==> config.mk <==
export PLATFORM = ihp-sg13g2
export DESIGN_NAME = stream_fifo
export DESIGN_NICKNAME = d
export VERILOG_FILES = /design/src/rtl/stream_fifo.sv
export SDC_FILE = /design/constraint.sdc
export NUM_CORES = 1
export LEC_CHECK = 0
export ABC_CLOCK_PERIOD_IN_PS = 1200
export BUFFER_PORTS_ARGS = -buffer_cell sg13g2_buf_1
export CAP_MARGIN = 30
export CELL_PAD_IN_SITES_DETAIL_PLACEMENT = 0
export CELL_PAD_IN_SITES_GLOBAL_PLACEMENT = 1
export CORE_ASPECT_RATIO = 1.2
export CORE_MARGIN = 30
export CORE_UTILIZATION = 25
export CTS_BUF_LIST = sg13g2_buf_4
export DETAILED_ROUTE_END_ITERATION = 12
export GPL_TIMING_DRIVEN = 1
export PLACE_DENSITY_LB_ADDON = 0.1
export SKIP_CTS_REPAIR_TIMING = 1
export SLEW_MARGIN = 20
export SYNTH_ARGS = -nofsm -noshare
export SYNTH_HDL_FRONTEND = slang
export SYNTH_SLANG_ARGS = --single-unit
==> constraint.sdc <==
create_clock -name clk -period 1.2 [get_ports clk]
set_input_delay 0 -clock clk [delete_from_list [all_inputs] [get_ports clk]]
set_output_delay 0 -clock clk [all_outputs]
set_load 0.01 [all_outputs]
==> src/rtl/stream_fifo.sv <==
// Synchronous single-clock stream FIFO with valid/ready handshakes on both sides.
// Status outputs are decoded from registered pointers/count only, so the ports carry no input-to-output paths.
module stream_fifo #(
    parameter int WIDTH       = 32,
    parameter int DEPTH       = 4,
    parameter int ALMOST_FULL = 3
) (
    input  logic                       clk,
    input  logic                       reset,
    input  logic                       flush,
    input  logic                       input_valid,
    input  logic [WIDTH-1:0]           input_data,
    output logic                       input_ready,
    output logic                       output_valid,
    output logic [WIDTH-1:0]           output_data,
    input  logic                       output_ready,
    output logic [$clog2(DEPTH+1)-1:0] count,
    output logic                       almost_full
);

    localparam int PTR_W = $clog2(DEPTH);
    localparam int CNT_W = $clog2(DEPTH+1);

    logic [WIDTH-1:0] mem_q [DEPTH];
    logic [PTR_W-1:0] wr_ptr_q, wr_ptr_d;
    logic [PTR_W-1:0] rd_ptr_q, rd_ptr_d;
    logic [CNT_W-1:0] count_q, count_d;
    logic             insert, remove, write_en;

    assign input_ready  = (count_q != CNT_W'(DEPTH));
    assign output_valid = (count_q != '0);
    assign output_data  = mem_q[rd_ptr_q];
    assign count        = count_q;
    assign almost_full  = (count_q >= CNT_W'(ALMOST_FULL));

    assign insert = input_valid && input_ready;
    assign remove = output_valid && output_ready;

    // Reset outranks flush, flush outranks any transfer; DEPTH is a power of two so pointers wrap naturally.
    always_comb begin
        wr_ptr_d = wr_ptr_q;
        rd_ptr_d = rd_ptr_q;
        count_d  = count_q;
        write_en = 1'b0;
        if (reset || flush) begin
            wr_ptr_d = '0;
            rd_ptr_d = '0;
            count_d  = '0;
        end else begin
            if (insert) begin
                wr_ptr_d = wr_ptr_q + PTR_W'(1);
                write_en = 1'b1;
            end
            if (remove) begin
                rd_ptr_d = rd_ptr_q + PTR_W'(1);
            end
            count_d = count_q + CNT_W'(insert) - CNT_W'(remove);
        end
    end

    always_ff @(posedge clk) begin
        wr_ptr_q <= wr_ptr_d;
        rd_ptr_q <= rd_ptr_d;
        count_q  <= count_d;
    end

    // Storage is deliberately left unreset.
    always_ff @(posedge clk) begin
        if (write_en) begin
            mem_q[wr_ptr_q] <= input_data;
        end
    end

endmodule

### Yosys cells after proc, flatten, opt, wreduce, memory -nomap -nowiden

Memories as Yosys holds them, arrays and structs flattened. A register that Yosys moved wholly into a read port is not among the register bits.
Cells that the tools add are included.

| word-level totals | value |
|---|---|
| bits in registers | 7 |
| memory bits (writable) | 128 |
| input port bits | 37 |
| output and inout bits | 38 |
| logic and storage cells | 20 |
| memories | 1 |

| cells by class | value |
|---|---|
| $add $sub $neg | 4 |
| magnitude comparators | 1 |
| equality and inequality tests | 1 |
| multiplexer cells | 6 |
| reduce and logical (&&, ||, !) cells | 4 |

Memories:

| memory | depth | bits a word | rd ports | clocked after memory_dff | write ports | RTL line | RTL |
|---|---|---|---|---|---|---|---|
| mem_q | 4 | 32 | 1 | 1 | 1 | 24 | `logic [WIDTH-1:0] mem_q [DEPTH];` |

Operators with widths:

| kind | count |
|---|---|
| adder 2 x 1 -> 2 bit, second input constant | 2 |
| two-way mux 1 bit | 4 |
| two-way mux 2 bit | 2 |
| adder 3 x 1 -> 3 bit | 1 |
| greater-or-equal comparator 3 x 2 -> 1 bit, second input constant | 1 |
| inequality test 3 bit, second input constant | 1 |
| nonzero test 3 bit | 1 |
| subtractor 3 x 1 -> 3 bit | 1 |
| logical AND 1 bit | 2 |
| logical OR 1 bit | 1 |

### Depth between registers and ports, before layout

Gate-level depths: netlist (run 1).

| logic depth | value |
|---|---|
| depth in word-level cells | 6 |
| depth in mapped cells | 7 |
| gate-level depth less buffers | 4 |

### Worst setup path after synthesis (run 1)

No wires, ideal clock.

| path | value |
|---|---|
| path type | register to register |
| start | register count_q[0] (netlist: count[0]) |
| end | memory mem_q[3][10] |
| library setup time | 122 ps |
| arrival time | 947 ps |
| slack | 131 ps |
| cell stages (with the launch flop) | 8 |
| buffers on the path | 3 |
| period minus slack after synthesis | 1069 ps |
| cell sequence | dfrbpq_1 buf_16 nor2_2 a21oi_2 and3_1 buf_8 buf_16 mux2_1 |

| between the ends | value |
|---|---|
| cells in the longest elaborated chain, start to end | 6 |

Ends and longest elaborated chain:

| what | RTL line | RTL |
|---|---|---|
| from (decl) | 27 | `logic [CNT_W-1:0] count_q, count_d;` |
| from (signal assigned) | 64 | `count_q <= count_d;` |
| inequality test 3 bit | 30 | `assign input_ready = (count_q != CNT_W'(DEPTH));` |
| logical AND 1 bit | 36 | `assign insert = input_valid && input_ready;` |
| two-way mux 1 bit | 50 | `if (insert) begin` |
| two-way mux 1 bit | 45 | `if (reset \|\| flush) begin` |
| two-way mux 1 bit | 69 | `if (write_en) begin` |
| two-way mux 1 bit (not written as such) | 70 | `mem_q[wr_ptr_q] <= input_data;` |
| to (decl) | 24 |  |

No other way between the ends.

==> impl_metrics.yaml, run 1 <==
global_route:
  pin_count_of_the_biggest_net_entering_global_routing: 17
  track_usage: 0.0399
  grt_first_pass_wirelength_um: 32600
  grt.overflow.total: 0
  initial_antenna_violation_count: 0
  globalRoutemetal3Util: 0.0689
  grt_metal2_use: 0.0932
  grt_pass1_vias: 4192
  global_route.peak_usage_layer: "Metal2"
  grt_util_metal4: 0
floorplanning:
  floorplan.die.height_um: 293
  initial_core_util: 0.253
  design.die.area_sq_mm: 0.0744
  core.rowCount: 61
  well_tap_count: 0
  die_width_um: 254
  core_area_sq_mm: 0.0446
  pin_count: 75
sta:
  final_period_minus_worst_setup_slack_ns: 1.16
  timing.setup.tns_ns: 0
  post-route-period-util: 0.963
  timing.fmax_mhz: 866
  slew_violations: 0
  worst_slew_pin_slew_ns: 0.218
  clock-skew-final_ns: 0.00675
  finalSetupViolations: 0
  timing.slew.headroom: 0.913
  grt_setup_unrepaired: "true"
  finalHoldViolations: 0
  fanout_violations: 1
power_and_ir_drop:
  power_leakage_nw: 1970
  p_per_area_mw_per_mm2: 754
  vdd_drop_max_uv: 7340
yosys:
  synth.largest_area_cell: "sg13g2_dfrbpq_1"
  synthesis.area_sq_mm: 0.0113
  yosys_warnings: 1
  syn_avg_cell_area_sq_um: 30.7
  synth.most_common_cell: "sg13g2_dfrbpq_1"
  synth_area_leaders: "sg13g2_dfrbpq_1 59%, sg13g2_mux2_1 20%, sg13g2_mux4_1 11%"
  synth.top_cell.area_share: 0.594
  synthCells: 368
  dominant_register_cell_in_the_synthesized_netlist: "sg13g2_dfrbpq_1"
  synthDistinctLibCells: 29
  seq_area_frac_synth: 0.594
  post_synth_most_frequent_cells: "137 x sg13g2_dfrbpq_1, 126 x sg13g2_mux2_1, 32 x sg13g2_mux4_1"
  synth_seq_cells: 137
outcome:
  outcome: "finished with violations"
  failed_checks: "max-fanout violations"
route:
  metal2Wirelength_um: 11400
  metal4_wirelength_um: 4
  number_of_design_rule_violations_left_by_the_first_detailed_router_iteration: 93
  per_cell_routed_wire_length_um: 31.7
  drcViolationCount: 0
  vias: 3685
  postRouteAntennaNets: 0
  routed-wl-metal3_um: 10500
  drt_first_pass_iters: 4
  vias_per_cell: 5.35
  wl_um: 21800
clock_tree:
  clock_sink_count: 137
  worstSkewPairLatency_ns: 0.39
  max-clock-path-buffers: 3
  cts-root-buf: "sg13g2_buf_4"
  tritoncts: "done"
  htree_num_levels: 5
  number_of_buffers_inserted_during_clock_tree_synthesis: 49
  path_clk_slew_ns: 0.04
worst_setup_path:
  worstPathMaxFanout: 7
  worst_reg2reg_setup_slack_ns: 0.11
  critical_path_buf_inv_count: 3
  worst_setup_path_end_kind: "output pin"
  slowest_delay_ns: 0.26
  worst-endpoint-required_ns: 1.20
  critical_path.cell_chain: "buf_16 > buf_1 > mux4_1 > buf_1"
  crit_slowest_cell: "sg13g2_mux4_1"
  worst_path_dominant_cell_family: "buffers and inverters"
  cpMostUsedCell: "sg13g2_buf_1"
  worst_setup_path_type: "register to output pin"
  worst-endpoint-arrival_ns: 1.16
  startpoint_type: "register"
place:
  dp.cells: 590
  port-buffer-count: 74
  detailed_place.area_sq_mm: 0.0128
  globalplace.congestion: 0.506
  post-dp-hpwl_um: 16000
layout:
  layout.core_utilization: 0.323
  postLayoutCellArea_sq_mm: 0.0144
  nNetsFinal: 719
  antenna_cells: 0
  proportion_of_layout_cells_with_a_drive_suffix_above_1: 0.164
  synthToLayoutAreaGrowth_pct: 27.4
  finish.cell_count_without_fillers: 689
run:
  max_cap_viol_count: 0
hold_path:
  min-delay-path-class: "input port to register"
-- through the flow --
| stage | hold WS (ns) | worst slack, ns | power (mW) |
|---|---|---|---|
| final | 0.0629 | 0.0449 | 10.9 |
| after global routing | 0.0481 | -0.0682 | 11.3 |
| after CTS | -0.191 | -0.343 | 10.9 |
| after detailed placement | 0.238 | 0.0552 | 8.09 |
| after global placement | 0.234 | 0.0567 | 8.08 |
| after floorplan | 0.129 | 0.131 | 7.72 |
-- area by class of cell --
type	count	area (sq um)
Clock buffer	49	711
Multi-Input combinational cell	203	4000
Tie cell	137	994
Clock inverter	9	49.0
Fill cell	2853	30200
Inverter	1	5.44
Timing Repair Buffer	153	1910
Sequential cell	137	6720
-- flip-flops by register name (all words and copies together), names as in the netlist, named ones only --
signal	count
rd_ptr_q	2
mem_q	128
count	3
wr_ptr_q	2
-- layout by cell type (no fill, tap or decap), types with 3 or more instances in the layout --
cell / synthesis / final
sg13g2_tiehi: 1 / 137
sg13g2_dfrbpq_1: 137 / 135
sg13g2_mux2_1: 126 / 126
sg13g2_buf_1: 5 / 69
sg13g2_buf_4: 3 / 57
sg13g2_dlygate4sd3_1: 0 / 34
sg13g2_mux4_1: 32 / 32
sg13g2_buf_2: 3 / 25
sg13g2_buf_8: 10 / 12
sg13g2_inv_1: 1 / 10
sg13g2_nor2_1: 6 / 6
sg13g2_a21oi_1: 5 / 5
sg13g2_buf_16: 5 / 5
sg13g2_nand2_1: 4 / 4
sg13g2_a21o_1: 3 / 3
sg13g2_nand3_1: 3 / 3
sg13g2_xor2_1: 3 / 3
-- kinds of logic (layout without fill, tap and decap cells) --
group,after synthesis,count (layout),share of synthesized area
DFF,137,137,0.594
muxes,160,160,0.314
xor gates and xnor gates,5,5,0.00642
AOI/OAI and AO/OA,10,10,0.00996
buffers and inverters,27,212,0.0509
other,1,137,0.000642
and+or+nand+nor,28,28,0.0241
-- routing by layer --
metal   vias to the layer above  part of all wire
Metal3                        2              0.48
Metal5                        -                 0
Metal1                     2006                 -
Metal4                        0           0.00018
Metal2                     1677              0.52
-- worst paths after layout --
check	startpoint	end	cells past startpoint
max	register	output_data[25]	4
min	flush	count[0]	4
max reg2reg	count[0]	mem_q[3][6]	6
min reg2reg	mem_q[1][6]	mem_q[1][6]	1
-- where the power goes --
group,switching (mW),internal (mW)
logic,0.396,0.655
registers,0.170,6.87
clock network,1.25,1.51
total,1.81,9.04
-- tightest hold or removal path: cells and delay by family --
kind,cells,cell delay (ns)
buffers and inverters,2,0.25
AOI/OAI and AO/OA,1,0.06
and+or+nand+nor,1,0.10
Power figures use the tool's default switching activity.
==> inputs of run 2 (changes only) <==
--- a/config.mk
+++ b/config.mk
@@ -6,7 +6,6 @@
 export NUM_CORES = 1
 export LEC_CHECK = 0
 export ABC_CLOCK_PERIOD_IN_PS = 1200
-export BUFFER_PORTS_ARGS = -buffer_cell sg13g2_buf_1
 export CAP_MARGIN = 30
 export CELL_PAD_IN_SITES_DETAIL_PLACEMENT = 0
 export CELL_PAD_IN_SITES_GLOBAL_PLACEMENT = 1
@@ -15,6 +14,7 @@
 export CORE_UTILIZATION = 25
 export CTS_BUF_LIST = sg13g2_buf_4
 export DETAILED_ROUTE_END_ITERATION = 12
+export DONT_BUFFER_PORTS = 1
 export GPL_TIMING_DRIVEN = 1
 export PLACE_DENSITY_LB_ADDON = 0.1
 export SKIP_CTS_REPAIR_TIMING = 1
==> run 2 against run 1 <==
Compared with the run above:
- the run still ends with max-fanout violations unresolved
- routed wire length down 2.6%
- hold slack worse by 0.028 ns
- utilization fell by 0.95 points
- global-route usage down 0.12 points
- non-clock buffer count decreased by 68
- critical endpoint is now mem_q[3][31]
- largest power group unchanged
==> impl_metrics.yaml, run 2 (synthesized netlist as in run 1, its figures left out) <==
layout:
  layout.core_utilization: 0.313
  largest_register_ffs: 128
  antenna_cells: 0
  postLayoutCellArea_sq_mm: 0.0140
  regMostFlops: "mem_q"
  nNetsFinal: 651
  commonest_cells_after_routing_fill_and_taps_aside: "137 x sg13g2_tiehi, 135 x sg13g2_dfrbpq_1, 126 x sg13g2_mux2_1"
  finish.cell_count_without_fillers: 621
  synthToLayoutAreaGrowth_pct: 23.6
  mostFrequentLayoutCell: "sg13g2_tiehi"
  proportion_of_layout_cells_with_a_drive_suffix_above_1: 0.158
clock_tree:
  cts-root-buf: "sg13g2_buf_4"
  number_of_buffers_inserted_during_clock_tree_synthesis: 49
  worstSkewPairLatency_ns: 0.38
  max-clock-path-buffers: 3
  tritoncts: "done"
  path_clk_slew_ns: 0.04
  htree_num_levels: 5
  clock_sink_count: 137
worst_setup_path:
  worst-endpoint-required_ns: 1.47
  worst_path_dominant_cell_family: "simple AND/OR/NAND/NOR gates"
  worst_setup_path_end_kind: "register"
  slowest_delay_ns: 0.23
  crit_slowest_cell: "sg13g2_and3_2"
  startpoint_type: "register"
  worst-endpoint-arrival_ns: 1.37
  worst_reg2reg_setup_slack_ns: 0.09
  worstPathMaxFanout: 6
  critical_path_buf_inv_count: 2
  critical_path.cell_chain: "nor2_2 > a21oi_2 > and3_2 > buf_16 > buf_8 > mux2_2"
  worst_setup_path_type: "register to register"
floorplanning:
  floorplan.die.height_um: 293
  design.die.area_sq_mm: 0.0744
  core_area_sq_mm: 0.0446
  core.rowCount: 61
  well_tap_count: 0
  pin_count: 75
  initial_core_util: 0.253
  die_width_um: 254
power_and_ir_drop:
  power_leakage_nw: 2010
  vdd_drop_max_uv: 5340
  p_per_area_mw_per_mm2: 767
sta:
  final_layout_worst_hold_slack_ns: 0.0345
  final_period_minus_worst_setup_slack_ns: 1.11
  post-route-period-util: 0.921
  finalWorstSetupSlack_ns: 0.0950
  finalSetupViolations: 0
  clock-skew-final_ns: 0.00983
  finalHoldViolations: 0
  fanout_violations: 1
  timing.fmax_mhz: 905
  slew_violations: 0
  timing.slew.headroom: 0.921
  worst_slew_pin_slew_ns: 0.197
  grt_setup_unrepaired: "true"
route:
  per_cell_routed_wire_length_um: 34.3
  drcViolationCount: 0
  metal2Wirelength_um: 10900
  wl_um: 21300
  number_of_design_rule_violations_left_by_the_first_detailed_router_iteration: 91
  vias: 3451
  vias_per_cell: 5.56
  postRouteAntennaNets: 0
  routed-wl-metal3_um: 10300
  metal4_wirelength_um: 49
  drt_first_pass_iters: 4
hold_path:
  min-delay-path-class: "input port to register"
place:
  port-buffer-count: 0
  globalplace.congestion: 0.496
  post-dp-hpwl_um: 15600
  dp.cells: 522
  detailed_place.area_sq_mm: 0.0124
  dp_worst_setup_slack_ns: 0.0591
global_route:
  grt_first_pass_wirelength_um: 31200
  grt.overflow.total: 0
  track_usage: 0.0388
  initial_antenna_violation_count: 0
  grt_pass1_vias: 3853
  pin_count_of_the_biggest_net_entering_global_routing: 17
outcome:
  outcome: "finished with violations"
  failed_checks: "max-fanout violations"
run:
  max_cap_viol_count: 0
[run 2: tightest hold or removal path, cell delays in order]
cell	delay, ns
sg13g2_nor2_1	0.04
sg13g2_and3_1	0.13
sg13g2_buf_8	0.10
sg13g2_mux2_1	0.09
[run 2: where the power goes]
part	total [mW]	switching, mW	internal, mW
Combinational	0.899	0.355	0.544
Sequential	7.04	0.172	6.87
Clock	2.77	1.25	1.51
Total	10.7	1.78	8.92
[run 2: worst paths after layout]
kind / startpoint / cells past startpoint / end
setup / recovery: count[0] / 6 / mem_q[3][31]
hold / removal: reset / 4 / mem_q[2][3]
setup reg to reg: count[0] / 6 / mem_q[3][31]
hold reg to reg: mem_q[2][21] / 1 / mem_q[2][21]
[run 2: layout make-up]
class                   instances  area, sq um
inverters                       1         5.44
clock inverters                 9         49.0
tie cells                     137          994
repair buffers                 85         1490
multi-input cells             203         4000
fillers                      2839        30600
clock buffers                  49          711
flip-flops and latches        137         6720
[run 2: metrics by stage]
stage               total power, mW  setup TNS (ns)
CTS                            10.7           -4.40
global route                   11.2         -0.0357
global placement               7.92               0
detailed placement             7.93               0
floorplan                      7.72               0
finish                         10.7               0
[run 2: routing by layer]
layer	up-vias	GRT usage	part of all wire
Metal1	1875	-	-
Metal2	1568	0.0879	0.51
Metal3	8	0.0689	0.48
Metal4	0	0	0.0023
Metal5	-	0	0
